[src/rtl/sram_controller.sv]
// MEM-stage bridge from a 32-bit CPU load/store port to a 16-bit async SRAM.
// Each access is two halfword cycles of WAIT_CYCLES each (low half, then high
// half), followed by a one-cycle DONE.
//
// Ports:
//   clock, rst        rising-edge clock, async active-high reset
//   rd_en, wr_en      load/store request, held until ready
//   address           CPU byte address; ADDR_BASE maps to halfword 0
//   write_data        store data
//   read_data         load result, held until the next load
//   ready             access complete or idle (pipeline freeze = ~ready)
//   sram_addr         SRAM halfword address
//   sram_dq_out/_oe   write data and bus drive enable
//   sram_dq_in        read data from SRAM
//   sram_*_n          active-low SRAM strobes
module sram_controller #(
  parameter int ADDR_BASE   = 1024,
  parameter int WAIT_CYCLES = 2
) (
  input  logic        clock,
  input  logic        rst,
  input  logic        rd_en,
  input  logic        wr_en,
  input  logic [31:0] address,
  input  logic [31:0] write_data,
  output logic [31:0] read_data,
  output logic        ready,
  output logic [17:0] sram_addr,
  output logic [15:0] sram_dq_out,
  output logic        sram_dq_oe,
  input  logic [15:0] sram_dq_in,
  output logic        sram_ce_n,
  output logic        sram_oe_n,
  output logic        sram_we_n,
  output logic        sram_ub_n,
  output logic        sram_lb_n
);

  localparam logic [1:0] S_IDLE = 2'd0;
  localparam logic [1:0] S_LOW  = 2'd1;
  localparam logic [1:0] S_HIGH = 2'd2;
  localparam logic [1:0] S_DONE = 2'd3;

  localparam logic [31:0] BASE = 32'(ADDR_BASE);
  localparam logic [3:0]  LAST = 4'(WAIT_CYCLES - 1);

  logic [1:0]  state_q, state_d;
  logic [3:0]  cnt_q, cnt_d;
  logic        op_wr_q, op_wr_d;
  logic [31:0] addr_q, addr_d;
  logic [31:0] wdata_q, wdata_d;
  logic [31:0] rdata_q, rdata_d;
  logic        cnt_last;

  // SRAM pins are registered so the strobes are glitch-free; they are
  // computed from next-state so they line up with the state they belong to.
  logic [17:0] saddr_q, saddr_d;
  logic [15:0] dqo_q, dqo_d;
  logic        dqoe_q, dqoe_d;
  logic        ce_n_q, ce_n_d;
  logic        oe_n_q, oe_n_d;
  logic        we_n_q, we_n_d;
  logic        bs_n_q, bs_n_d;

  logic        act_d;
  logic        high_d;
  logic [31:0] word_d;
  logic        unused_word;

  assign cnt_last = (cnt_q == LAST);

  always_comb begin
    state_d = state_q;
    cnt_d   = cnt_q;
    op_wr_d = op_wr_q;
    addr_d  = addr_q;
    wdata_d = wdata_q;
    rdata_d = rdata_q;
    unique case (state_q)
      S_IDLE: begin
        cnt_d = '0;
        // A store wins when both requests are raised together.
        if (wr_en) begin
          addr_d  = address;
          wdata_d = write_data;
          op_wr_d = 1'b1;
          state_d = S_LOW;
        end else if (rd_en) begin
          addr_d  = address;
          op_wr_d = 1'b0;
          state_d = S_LOW;
        end
      end
      S_LOW: begin
        if (cnt_last) begin
          cnt_d   = '0;
          state_d = S_HIGH;
          if (!op_wr_q) rdata_d[15:0] = sram_dq_in;
        end else begin
          cnt_d = cnt_q + 4'd1;
        end
      end
      S_HIGH: begin
        if (cnt_last) begin
          cnt_d   = '0;
          state_d = S_DONE;
          if (!op_wr_q) rdata_d[31:16] = sram_dq_in;
        end else begin
          cnt_d = cnt_q + 4'd1;
        end
      end
      S_DONE: begin
        cnt_d   = '0;
        state_d = S_IDLE;
      end
      default: begin
        cnt_d   = '0;
        state_d = S_IDLE;
      end
    endcase
  end

  // Halfword index wraps modulo 2^32; out-of-window bits are simply dropped.
  assign word_d      = addr_d - BASE;
  assign unused_word = ^{word_d[31:19], word_d[1:0]};

  assign act_d  = (state_d == S_LOW) || (state_d == S_HIGH);
  assign high_d = (state_d == S_HIGH);

  always_comb begin
    saddr_d = '0;
    dqo_d   = '0;
    dqoe_d  = 1'b0;
    ce_n_d  = 1'b1;
    oe_n_d  = 1'b1;
    we_n_d  = 1'b1;
    bs_n_d  = 1'b1;
    unique case (1'b1)
      act_d && op_wr_d: begin
        saddr_d = {word_d[18:2], high_d};
        dqo_d   = high_d ? wdata_d[31:16] : wdata_d[15:0];
        dqoe_d  = 1'b1;
        ce_n_d  = 1'b0;
        we_n_d  = 1'b0;
        bs_n_d  = 1'b0;
      end
      act_d && !op_wr_d: begin
        saddr_d = {word_d[18:2], high_d};
        ce_n_d  = 1'b0;
        oe_n_d  = 1'b0;
        bs_n_d  = 1'b0;
      end
      default: begin
        saddr_d = '0;
      end
    endcase
  end

  always_ff @(posedge clock or posedge rst) begin
    if (rst) begin
      state_q <= S_IDLE;
      cnt_q   <= '0;
      op_wr_q <= 1'b0;
      addr_q  <= '0;
      wdata_q <= '0;
      rdata_q <= '0;
    end else begin
      state_q <= state_d;
      cnt_q   <= cnt_d;
      op_wr_q <= op_wr_d;
      addr_q  <= addr_d;
      wdata_q <= wdata_d;
      rdata_q <= rdata_d;
    end
  end

  always_ff @(posedge clock or posedge rst) begin
    if (rst) begin
      saddr_q <= '0;
      dqo_q   <= '0;
      dqoe_q  <= 1'b0;
      ce_n_q  <= 1'b1;
      oe_n_q  <= 1'b1;
      we_n_q  <= 1'b1;
      bs_n_q  <= 1'b1;
    end else begin
      saddr_q <= saddr_d;
      dqo_q   <= dqo_d;
      dqoe_q  <= dqoe_d;
      ce_n_q  <= ce_n_d;
      oe_n_q  <= oe_n_d;
      we_n_q  <= we_n_d;
      bs_n_q  <= bs_n_d;
    end
  end

  // A request seen in IDLE freezes the pipe in the same cycle.
  assign ready = ((state_q == S_IDLE) && !rd_en && !wr_en)
              || (state_q == S_DONE);

  assign read_data   = rdata_q;
  assign sram_addr   = saddr_q;
  assign sram_dq_out = dqo_q;
  assign sram_dq_oe  = dqoe_q;
  assign sram_ce_n   = ce_n_q;
  assign sram_oe_n   = oe_n_q;
  assign sram_we_n   = we_n_q;
  assign sram_ub_n   = bs_n_q;
  assign sram_lb_n   = bs_n_q;

endmodule

[config.mk]
export PLATFORM = asap7
export DESIGN_NAME = sram_controller
export DESIGN_NICKNAME = d
export VERILOG_FILES = /design/src/rtl/sram_controller.sv
export SDC_FILE = /design/constraint.sdc
export NUM_CORES = 1
export LEC_CHECK = 0
export BUFFER_PORTS_ARGS = -buffer_cell BUFx2_ASAP7_75t_R
export CAP_MARGIN = 15
export CORE_MARGIN = 1.2
export CORE_UTILIZATION = 46
export CORNER = WC
export DETAILED_ROUTE_END_ITERATION = 10
export PLACE_DENSITY = 0.71
export SYNTH_ARGS = -nofsm -noshare
export SYNTH_HDL_FRONTEND = slang
export SYNTH_SLANG_ARGS = --single-unit
[constraint.sdc]
# times in ps, capacitances in fF
create_clock -name clock -period 1240 [get_ports clock]
set_clock_uncertainty 5 [all_clocks]
set_input_delay 248 -clock clock [delete_from_list [all_inputs] [get_ports clock]]
set_output_delay 248 -clock clock [all_outputs]
set_load 3 [all_outputs]
-- After elaboration in Yosys (flattened, before gate mapping)
Cells that the tools add are included.
W data, S select, Z words.
- mux-type cells: 22
- $add $sub $neg: 2
- bitwise operators: 1
- reductions and logical operators: 15
- eq/ne operators: 6
- operators by type and width (cell ; number):
    $mux W32 ; 5
    $mux W16 ; 2
    $sub A19 B11 Y19 const B ; 1
    $mux W18 ; 1
    $mux W2 ; 4
    $pmux W2 S4 ; 1
    $pmux W4 S2 ; 1
    $mux W1 ; 7
    $eq A2 B2 Y1 const B ; 3
    $reduce_and A3 Y1 ; 2
    $reduce_or A2 Y1 ; 3
    $add A4 B1 Y4 const B ; 1
    $eq A2 B1 Y1 const B ; 2
    $eq A4 B1 Y1 const B ; 1
    $logic_and A1 B1 Y1 ; 4
    $mux W4 ; 1
    $logic_not A1 Y1 ; 3
    $logic_not A2 Y1 ; 1
    $logic_or A1 B1 Y1 ; 2
    $not A1 Y1 ; 1
- flip-flop bits (word level): 141
- input bits: 84
- logic and storage cells: 59

-- Logic depth before layout (Yosys ltp)
Gate-level depths: netlist (run 1).
- depth after elaboration: 8
- gate-level depth with buffers: 9
- gate-level depth less buffers: 6

-- Worst setup path before layout (run 1)
OpenSTA, ideal clock, no wires.
- path type: input to register
- start point: input port rd_en
- end point: register saddr_q[16], in the netlist sram_addr[16]
- library setup time: 34.1 ps
- data required time: 1200.9 ps
- cell stages on the path: 6
- data arrival time: 534.2 ps
- path buffers: 1
- setup slack: 666.7 ps
- cells stage by stage: OA211x2 -> BUFx3 -> AND3x1 -> AOI21x1 -> OA31x2 -> OA21x2
- cells in the longest elaborated chain, start to end: 8
- ends and longest elaborated chain (element ; RTL line ; source):
    start, declared ; 22 ; input logic rd_en,
    parallel branches: the longest is 7 deep, another holds $sub A19 B11 Y19 ; - ;
    $mux W18 * ; 138 ; unique case (1'b1)
    net saddr_d[16] ; 57 ; logic [17:0] saddr_q, saddr_d;
    end signal, assigned ; 187 ; saddr_q <= saddr_d;
    end, declared ; 57 ;
Mark *: on every way through the listed nets, which the timed path passes.
A chain may end at the register's enable or synchronous reset.

-- Final worst setup path (run 1)
- start point: register state_q[1]
- end point: output port ready
- cells in the longest elaborated chain, start to end: 4
- ends and longest elaborated chain (element ; RTL line ; source):
    start, declared ; 47 ; logic [1:0] state_q, state_d;
    start signal, assigned ; 168 ; state_q <= state_d;
    $logic_not A2 Y1 ; 198 ; assign ready = ((state_q == S_IDLE) && !rd_en && !wr_en)
    $logic_and A1 B1 Y1 (2 in a row) ; 198 ;
    $logic_or A1 B1 Y1 * ; 199 ; || (state_q == S_DONE);
    end, declared ; 27 ; output logic ready,
Every way passes the cells marked *; elsewhere a longest branch is shown, timed or not.

==> results of run 1 <==
-- worst max-delay path, stage by stage, from the launching register on --
cell and delay [ps]:
DFFASRHQNx1 132, AND2x2 58, AO21x1 33, BUFx2 37
-- power groups by stage --
stage                     sequential [mW]  combinational [mW]  clock [mW]
after CTS                           0.177               0.220      0.0978
final                               0.176               0.218      0.0964
after global placement              0.177               0.217           0
after global routing                0.179               0.230       0.101
after detailed placement            0.178               0.219           0
after floorplan                     0.175               0.198           0
-- metal layers --
| metal | track usage [%] | up-vias | wire [um] |
|---|---|---|---|
| M6 | 0 | 0 | 0 |
| M4 | 3.754 | 85 | 171 |
| M5 | 2.864 | 0 | 81 |
| M7 | 0 | - | 0 |
| M3 | 14.56 | 335 | 716 |
| M1 | - | 2005 | - |
| M2 | 15.92 | 2787 | 529 |
-- cells in the mapped netlist --
library cell	number	area share, %
DFFASRHQNx1	126	58
INVx1	80	4.3
AO21x1	51	5.4
NOR2x1	51	5.4
NAND2x1	42	4.5
OA21x2	42	5.2
BUFx2	23	2.0
AND2x2	17	1.8
OA211x2	17	2.4
OR2x2	17	1.8
BUFx3	14	1.5
OR3x1	8	0.85
AND3x1	6	0.64
BUFx6f	6	1.1
INVx2	3	0.21
XNOR2x2	3	0.59
AO221x1	2	0.35
AOI21x1	2	0.28
BUFx12f	2	0.64
OA31x2	2	0.53
OAI21x1	2	0.28
OR4x1	2	0.25
OR5x1	2	0.28
AND2x4	1	0.18
AND3x2	1	0.12
AND4x1	1	0.12
AO21x2	1	0.12
AO31x2	1	0.28
AOI221x1	1	0.25
NOR3x1	1	0.20
TIEHIx1	1	0.053
XOR2x2	1	0.20
-- flip-flops by register name (all words and copies together), names as in the netlist, 2 cells and up --
name	count
addr_q	17
cnt_q	4
read_data	32
sram_addr	18
sram_dq_out	16
state_q	2
wdata_q	32
-- stage by stage --
step                instance area [um^2]  utilization, %  std cells
finish                             101.9           59.16        881
global route                       101.9           59.16        881
CTS                                101.9           59.16        881
detailed placement                 96.81           56.23        850
global placement                   96.81           56.23        850
floorplan                          87.64               -        654
-- path summary, 6_finish.rpt --
kind	from	end	cells after the start
setup / recovery	state_q[1]$_DFF_PP0_	ready	3
hold / removal	addr_q[18]$_DFF_PP0_	addr_q[18]$_DFF_PP0_	2
setup reg to reg	state_q[1]$_DFF_PP0_	sram_dq_out[15]$_DFF_PP0_	6
hold reg to reg	addr_q[18]$_DFF_PP0_	addr_q[18]$_DFF_PP0_	2
max in group asynchronous	rst	sram_we_n$_DFF_PP1_	3
min in group asynchronous	rst	read_data[0]$_DFFE_PP0P_	2
-- logic make-up (layout without fill, tap and decap cells) --
group | after synthesis | in the layout | synth area share, %
other | 1 | 126 | 0.05323
AO/OA/AOI/OAI | 121 | 121 | 15.17
AND/OR/NAND/NOR | 149 | 149 | 16.16
buffers and inverters | 128 | 259 | 9.705
XOR/XNOR | 4 | 4 | 0.7807
flip-flops | 126 | 126 | 58.13
-- layout make-up --
cell class	instances	area (um^2)
Multi-Input combinational cell	274	26.39
Clock inverter	8	0.6415
Tap cell	96	2.799
Tie cell	126	5.511
Inverter	83	3.718
Clock buffer	23	4.403
Fill cell	943	70.30
Sequential cell	126	47.76
Timing Repair Buffer	145	10.63
==> out/qor.csv, run 1 <==
stage,metric,value,unit
floorplanning,std_cell_rows,48,
global_routing,grt_pass1_vias,5026,
drt,drt_iter0_markers,155,
global_routing,grt-ovfl-total,0,
final_layout,layout-drive-gt1-share,36.05,%
timing,fmaxAchievable,1.578,GHz
setup_path,path_class,reg2out,
cts,hold_buffers,0,
timing,hold-worst-slack,98.40,ps
floorplanning,start_util,47.73,%
timing,drv_slew,0,
floorplanning,dieWidth,15.77,um
floorplanning,dieArea,248.5,um^2
power,clockPowerShare,19.6,%
cts,clkTransAtPathRegs,21,ps
global_routing,grt_max_degree,66,
cts,ctsResizeCount,0,
power,p_leak,899.0,nW
drt,remaining_drc_errors,0,
final_layout,syn_to_final_growth,23.95,%
timing,setup_ws,606.4,ps
timing,maxSlewHeadroom,20.86,%
timing,finalCriticalPeriod,633.6,ps
timing,setup_viol,0,
synth,synth-seq-cells,126,
drt,drtAntennaViolNets,0,
synth,ys_warn_count,1,
place,hpwl,1102,um
place,post-place-ws,525.1,ps
global_routing,track_usage,7.515,%
cts,htree_num_levels,4,
final_layout,nets,857,
power,p_switching,0.1705,mW
power,cellPowerDensity,4823,mW/mm^2
timing,hold_violations,0,
setup_path,arrival,381,ps
synth,synthesis.instances,529,
synth,ys_types,32,
power,ir_drop,1.362,mV
job,drv_cap,0,
timing,tns,0,ps
setup_path,worstSetupStartpointType,register,
cts,tritoncts,built,
cts,clk_latency,120,ps
final_layout,final_cell_mix,"BUFx2 (144), DFFASRHQNx1 (126), TIEHIx1 (126)",
setup_path,setup.worst_path.end_class,output pin,
timing,finalCritPeriodShare,51.10,%
global_routing,grt_pass1_wl,2404,um
timing,tightestPinTransition,253.2,ps
synth,ys_seq_area_share,58.13,%
power,swShare,34.72,%
drt,vias_per_cell,5.916,
cts,cts_setup_buffers,0,
power,pwr-share-seq,35.9,%
power,power,0.4912,mW
outcome,status,"finished, final reports clean",
floorplanning,io_pins,157,
timing,grt_setup_unrepaired,no,
drt,routed_wl,1499,um
floorplanning,core_area,172.2,um^2
min_path,hp-class,reg2reg,
drt,vias,5212,
setup_path,crit_fanout,8,
cts,cts_buffers,17,
synth,synth_area,82.17,um^2
cts,cts_num_sinks,126,
setup_path,r2r_slack,651,ps
drt,wl_per_cell,1.701,um
synth,syn_avg_cell_area,0.1553,um^2
final_layout,num_antenna_cells,0,
power,internal_power,0.3198,mW
setup_path,critPathRequiredTime,987,ps
cts,clk_path_buf_depth,2,
floorplanning,die_h,15.77,um
cts,root_buffer,BUFx4,
drt,firstDrtPassIters,3,
place,port_buffers,141,
power,p_comb_share,44.5,%
place,gp_congestion,0.5318,
final_layout,layout_commonest_cell,BUFx2,
Power figures use the tool's default switching activity.
==> inputs of run 2 (changes only) <==
Settings changed: ABC_AREA from default to 1.
Clock period 1240 ps to 586 ps, I/O delays scaled along.
==> run 2 against run 1 <==
Critical path depth up 2. Clock power grew 110%. Cell count grew 8.3%. Largest power group unchanged. Routed wire length rose by 11%. Utilization shrank 0.91 points. Sequential power rose by 110%. Die area grew 6.4%.
==> out/qor.csv, run 2 <==
stage,metric,value,unit,change
outcome,status,"finished, final reports clean",,unchanged
synth,synth_area_leader_cell,DFFASRHQNx1,,unchanged
drt,vias,5659,,was 5212
final_layout,final_cell_mix,"BUFx2 (152), DFFASRHQNx1 (126), TIEHIx1 (126)",,"was BUFx2 (144), DFFASRHQNx1 (126), TIEHIx1 (126)"
synth,synthTopCellsByCount,"DFFASRHQNx1 (126), INVx1 (109), AO21x1 (58)",,"was DFFASRHQNx1 (126), INVx1 (80), AO21x1 (51), NOR2x1 (51)"
timing,tns,0,ps,unchanged
cts,tritoncts,built,,unchanged
drt,routed_wl,1664,um,was 1499 um
place,hpwl,1223,um,was 1102 um
synth,synthesis.instances,604,,was 529
floorplanning,die_h,16.26,um,was 15.77 um
cts,root_buffer,BUFx4,,unchanged
setup_path,critPathMaxStageDelay,110,ps,was 132 ps
synth,synth_top_area_share,54.03,%,was 58.13%
cts,htree_num_levels,4,,unchanged
floorplanning,io_pins,157,,unchanged
timing,drv_slew,0,,unchanged
timing,fmaxAchievable,1.852,GHz,
setup_path,arrival,418,ps,was 381 ps
floorplanning,core_area,185.9,um^2,was 172.2 um^2
place,port_buffers,141,,unchanged
synth,async_flop_share,100.0,%,unchanged
setup_path,setup.worst_path.end_class,output pin,,unchanged
drt,drtAntennaViolNets,0,,unchanged
drt,drt_iter0_markers,134,,was 155
timing,maxSlewHeadroom,11.47,%,was 20.86%
timing,finalCriticalPeriod,540.0,ps,
synth,ys_seq_area_share,54.03,%,was 58.13%
timing,hold_violations,0,,unchanged
setup_path,crit_slowest_cell,DFFASRHQNx1,,unchanged
setup_path,path_class,reg2out,,unchanged
final_layout,syn_to_final_growth,22.50,%,was 23.95%
final_layout,nets,925,,was 857
timing,tightestPinTransition,283.3,ps,was 253.2 ps
synth,synth_area,88.40,um^2,was 82.17 um^2
job,drv_cap,0,,unchanged
power,ir_drop,2.870,mV,was 1.362 mV
place,place_area,103.4,um^2,was 96.81 um^2
floorplanning,dieWidth,16.26,um,was 15.77 um
cts,clk_path_buf_depth,2,,unchanged
global_routing,track_usage,7.919,%,was 7.515%
drt,remaining_drc_errors,0,,unchanged
final_layout,stdcell_area,108.3,um^2,was 101.9 um^2
timing,setup_viol,0,,unchanged
synth,synthFlopType,DFFASRHQNx1,,unchanged
synth,synth.most_common_cell,DFFASRHQNx1,,unchanged
power,p_leak,940.5,nW,was 899.0 nW
cts,cts_buffers,17,,unchanged
synth,ys_types,26,,was 32
setup_path,crit_fanout,3,,was 8
synth,syn_avg_cell_area,0.1464,um^2,was 0.1553 um^2
final_layout,layout_commonest_cell,BUFx2,,unchanged
global_routing,grt_max_degree,86,,was 66
cts,clkTransAtPathRegs,22,ps,was 21 ps
synth,synth-seq-cells,126,,unchanged
global_routing,grt_pass1_vias,5513,,was 5026
cts,ctsResizeCount,0,,unchanged
timing,finalCritPeriodShare,92.16,%,
floorplanning,std_cell_rows,50,,was 48
cts,hold_buffers,0,,unchanged
place,gp_congestion,0.5297,,was 0.5318
cts,clk_latency,121,ps,was 120 ps
synth,synth.area.top_cells,"DFFASRHQNx1 (54%), OAI21x1 (7.1%), AO21x1 (5.7%), NOR2x1 (5.4%), INVx1 (5.4%)",,"was DFFASRHQNx1 (58%), AO21x1 (5.4%), NOR2x1 (5.4%), OA21x2 (5.2%), NAND2x1 (4.5%)"
final_layout,layout-drive-gt1-share,27.52,%,was 36.05%
floorplanning,start_util,47.55,%,was 47.73%
cts,cts_setup_buffers,0,,unchanged
power,cellPowerDensity,10060,mW/mm^2,was 4823 mW/mm^2
global_routing,grt_pass1_wl,2706,um,was 2404 um
floorplanning,dieArea,264.5,um^2,was 248.5 um^2
setup_path,critPathRequiredTime,464,ps,was 987 ps
cts,cts_num_sinks,126,,unchanged
power,power,1.089,mW,was 0.4912 mW
setup_path,worstSetupStartpointType,register,,unchanged
timing,grt_setup_unrepaired,no,,unchanged
setup_path,path_cells,INVx1 -> AND2x2 -> NOR2x1 -> OA21x2 -> BUFx2,,was AND2x2 -> AO21x1 -> BUFx2
drt,vias_per_cell,5.932,,was 5.916
final_layout,num_antenna_cells,0,,unchanged
global_routing,grt-ovfl-total,0,,unchanged
min_path,hp-class,in2reg,,was reg2reg
synth,ys_warn_count,1,,unchanged
drt,wl_per_cell,1.744,um,was 1.701 um
drt,firstDrtPassIters,2,,was 3
## run 2: routing by layer
layer	up-vias	track usage, %	routed length, um
M7	-	0	0
M6	0	0	0
M5	2	3.083	86
M4	87	2.995	152
M3	310	15.07	785
M2	3069	17.93	639
M1	2191	-	-
## run 2: area by class of cell
| type | count | area, um^2 |
|---|---|---|
| inverter | 116 | 5.249 |
| tie | 126 | 5.511 |
| tap | 100 | 2.916 |
| clock buffer | 24 | 4.272 |
| multi-input combinational | 301 | 30.57 |
| timing repair buffer | 153 | 11.34 |
| clock inverter | 8 | 0.6561 |
| fill | 1015 | 77.61 |
| sequential | 126 | 47.76 |
## run 2: per-stage QoR
stage / setup WS [ps] / cells / hold slack [ps] / util (%)
6_report: 45.96 / 954 / 27.23 / 58.25
5_1_grt: 27.03 / 954 / 19.19 / 58.25
3_5_place_dp: 83.79 / 922 / 90.03 / 55.60
2_1_floorplan: 76.61 / 729 / 86.92 / -
3_3_place_gp: 88.90 / 922 / 89.44 / 55.60
4_1_cts: 40.25 / 954 / 23.56 / 58.25
## run 2: power by group
| group | total, mW | switching [mW] | internal (mW) |
|---|---|---|---|
| combinational | 0.528 | 0.327 | 0.200 |
| sequential | 0.362 | 0.0395 | 0.322 |
| clock | 0.200 | 0.0789 | 0.121 |
| total | 1.09 | 0.446 | 0.642 |
## run 2: path summary, 6_finish.rpt
kind / startpoint / end / slack, ps / cells after the start
worst max-delay path: state_q[1]$_DFF_PP0_ / ready / 46 / 5
worst max register to register: cnt_q[0]$_DFF_PP0_ / sram_dq_out[4]$_DFF_PP0_ / 84 / 7
worst min-delay path: sram_dq_in[9] / read_data[9]$_DFFE_PP0P_ / 27 / 2
max in group asynchronous: rst / sram_dq_out[15]$_DFF_PP0_ / 366 / 3
min in group asynchronous: rst / sram_dq_oe$_DFF_PP0_ / 35 / 2
worst min register to register: addr_q[4]$_DFF_PP0_ / addr_q[4]$_DFF_PP0_ / 90 / 2
## run 2: cells by family (layout without fill, tap and decap cells)
kind of cell	Yosys count	in the layout	synth area share, %
other cells	1	126	0.04948
flops	126	126	54.03
xor+xnor	1	1	0.1814
simple gates	143	143	15.97
compound gates	157	157	18.44
buf+inv	176	301	11.33
## run 2: critical path: cells and delay by family, from the launching register on
kind	cells	cell delay, ps
compound gates	1	35
buf+inv	2	76
flops	1	110
simple gates	2	75
==> inputs of run 3 (changes only) <==
==> constraint.sdc (replaced) <==
# times in ps, capacitances in fF
create_clock -name clock -period 586 [get_ports clock]
set_clock_uncertainty 5 [all_clocks]
set_input_delay 58.6 -clock clock [delete_from_list [all_inputs] [get_ports clock]]
set_output_delay 58.6 -clock clock [all_outputs]
set_load 3 [all_outputs]
==> run 3 against run 2 <==
Register-to-register slack is essentially flat. Flip-flop and latch count did not move. Global-route usage up 0.46 points. Die area unchanged. Largest cell class unchanged. Routed wire length increased by 3.6%. Total power increased by 2.7%. Worst hold slack got worse by 23 ps. Setup slack gained 38 ps. Sequential power about the same. Utilization grew 4.9 points. Non-clock buffer count up 118. First-iteration DRC count rose by 6.0%.
==> out/qor.csv, run 3 (same netlist as run 2, synthesis figures left out) <==
stage,metric,value,unit,change
setup_path,worstSetupStartpointType,register,,unchanged
floorplanning,start_util,47.55,%,unchanged
cts,clkTransAtPathRegs,21,ps,was 22 ps
cts,tritoncts,built,,unchanged
final_layout,syn_to_final_growth,32.82,%,was 22.50%
drt,routed_wl,1724,um,was 1664 um
drt,wl_per_cell,1.608,um,was 1.744 um
floorplanning,io_pins,157,,unchanged
setup_path,r2r_slack,84,ps,about the same
drt,drtAntennaViolNets,0,,unchanged
setup_path,rr_startpoint,state_q[0]$_DFF_PP0_,,was cnt_q[0]$_DFF_PP0_
min_path,holdPathStages,4,,was 2
cts,clk_path_buf_depth,2,,unchanged
setup_path,r2r_cells,9,,was 7
timing,setup_viol,0,,unchanged
final_layout,final_cell_mix,"BUFx2 (268), DFFASRHQNx1 (126), TIEHIx1 (126)",,"was BUFx2 (152), DFFASRHQNx1 (126), TIEHIx1 (126)"
cts,hold_buffers,119,,was 0
drt,vias,6151,,was 5659
final_layout,post-route-util,63.16,%,was 58.25%
timing,finalCritPeriodShare,85.65,%,was 92.16%
setup_path,arrival,582,ps,was 418 ps
final_layout,layout_commonest_cell,BUFx2,,unchanged
timing,maxSlewHeadroom,19.09,%,was 11.47%
timing,drv_slew,0,,unchanged
min_path,min_from,address[16],,was sram_dq_in[9]
floorplanning,core_area,185.9,um^2,unchanged
power,ir_drop,2.969,mV,was 2.870 mV
global_routing,grt_pass1_wl,2908,um,was 2706 um
final_layout,nets,1043,,was 925
timing,finalCriticalPeriod,501.9,ps,was 540.0 ps
floorplanning,std_cell_rows,50,,unchanged
cts,root_buffer,BUFx4,,unchanged
floorplanning,dieArea,264.5,um^2,unchanged
cts,cts_setup_buffers,0,,unchanged
cts,htree_num_levels,4,,unchanged
cts,cts_num_sinks,126,,unchanged
cts,cts_buffers,17,,unchanged
cts,ctsResizeCount,0,,unchanged
timing,fmaxAchievable,1.992,GHz,was 1.852 GHz
final_layout,layout-drive-gt1-share,36.32,%,was 27.52%
global_routing,grt-ovfl-total,0,,unchanged
min_path,holdPathEnd,addr_q[16]$_DFF_PP0_,,was read_data[9]$_DFFE_PP0P_
global_routing,grt_pass1_vias,6247,,was 5513
timing,grt_setup_unrepaired,no,,unchanged
drt,remaining_drc_errors,0,,unchanged
place,dpl.cell_count,921,,was 922
power,p_leak,1064,nW,was 940.5 nW
drt,vias_per_cell,5.738,,was 5.932
place,port_buffers,141,,unchanged
timing,tightestPinTransition,258.9,ps,was 283.3 ps
min_path,hp-class,in2reg,,unchanged
final_layout,num_antenna_cells,0,,unchanged
setup_path,critPathRequiredTime,666,ps,was 464 ps
place,hpwl,1206,um,was 1223 um
setup_path,rr_endpoint,sram_addr[15]$_DFF_PP0_,,was sram_dq_out[4]$_DFF_PP0_
drt,firstDrtPassIters,4,,was 2
power,cellPowerDensity,9527,mW/mm^2,was 10060 mW/mm^2
setup_path,path_class,reg2reg,,was reg2out
global_routing,track_usage,8.379,%,was 7.919%
setup_path,crit_fanout,33,,was 3
floorplanning,dieWidth,16.26,um,unchanged
outcome,status,"finished, final reports clean",,unchanged
floorplanning,die_h,16.26,um,unchanged
job,drv_cap,0,,unchanged
final_layout,instances_no_fill,1072,,was 954
drt,drt_iter0_markers,142,,was 134
cts,clk_latency,121,ps,about the same
global_routing,grt_max_degree,85,,was 86
place,gp_congestion,0.5373,,was 0.5297
setup_path,setup.worst_path.end_class,register,,was output pin
timing,tns,0,ps,unchanged
timing,hold_violations,0,,unchanged
[run 3: changes by cell type in the layout (fill, tap and decap cells not counted), sizes merged]
cell  previous run  this run
BUF            177       297
INV            124       122
[run 3: layout make-up]
type	instances	area (um^2)
tap	100	2.916
tie	126	5.511
fill	967	68.48
inverter	116	5.249
clock inverter	6	0.4811
timing repair buffer	271	19.90
sequential	126	47.76
clock buffer	26	5.016
multi-input combinational	301	30.57
[run 3: critical path: stages (launching register included)]
cell         delay, ps
DFFASRHQNx1        119
NAND2x2             38
INVx2               21
NAND2x2             23
BUFx5               69
OAI21x1             50
NOR2x1              44
NAND2x1             26
OR2x2               39
AOI21x1             17
[run 3: how the worst max path moves through the flow]
stage                               startpoint                   endpoint
after floorplan           state_q[0]$_DFF_PP0_   sram_dq_out[6]$_DFF_PP0_
after global placement      cnt_q[0]$_DFF_PP0_  sram_dq_out[13]$_DFF_PP0_
after detailed placement    cnt_q[0]$_DFF_PP0_  sram_dq_out[10]$_DFF_PP0_
after CTS                   cnt_q[0]$_DFF_PP0_  sram_dq_out[10]$_DFF_PP0_
after global routing      state_q[0]$_DFF_PP0_    sram_addr[15]$_DFF_PP0_
final                     state_q[0]$_DFF_PP0_    sram_addr[15]$_DFF_PP0_
[run 3: layer usage]
| layer | vias up | GRT usage (%) | wire (um) |
|---|---|---|---|
| M1 | 2427 | - | - |
| M2 | 3305 | 18.30 | 641 |
| M3 | 331 | 17.22 | 864 |
| M4 | 88 | 2.625 | 143 |
| M5 | 0 | 2.852 | 75 |
| M6 | 0 | 0 | 0 |
| M7 | - | 0 | 0 |
[run 3: power by group]
| part | total (mW) | switching [mW] | internal [mW] | leakage, nW |
|---|---|---|---|---|
| registers | 0.362 | 0.0394 | 0.322 | 289 |
| logic | 0.537 | 0.329 | 0.207 | 665 |
| clock network | 0.220 | 0.0789 | 0.141 | 110 |
[run 3: per-stage QoR]
stage	worst slack [ps]	hold WS (ps)	area [um^2]	total power, mW
after floorplan	103.8	61.04	93.88	0.8347
after CTS	83.90	0.03490	117.4	1.126
after global placement	94.41	89.37	103.2	0.8879
after global routing	65.63	0.3835	117.4	1.166
after detailed placement	87.29	89.63	103.2	0.8958
final	84.08	4.092	117.4	1.119
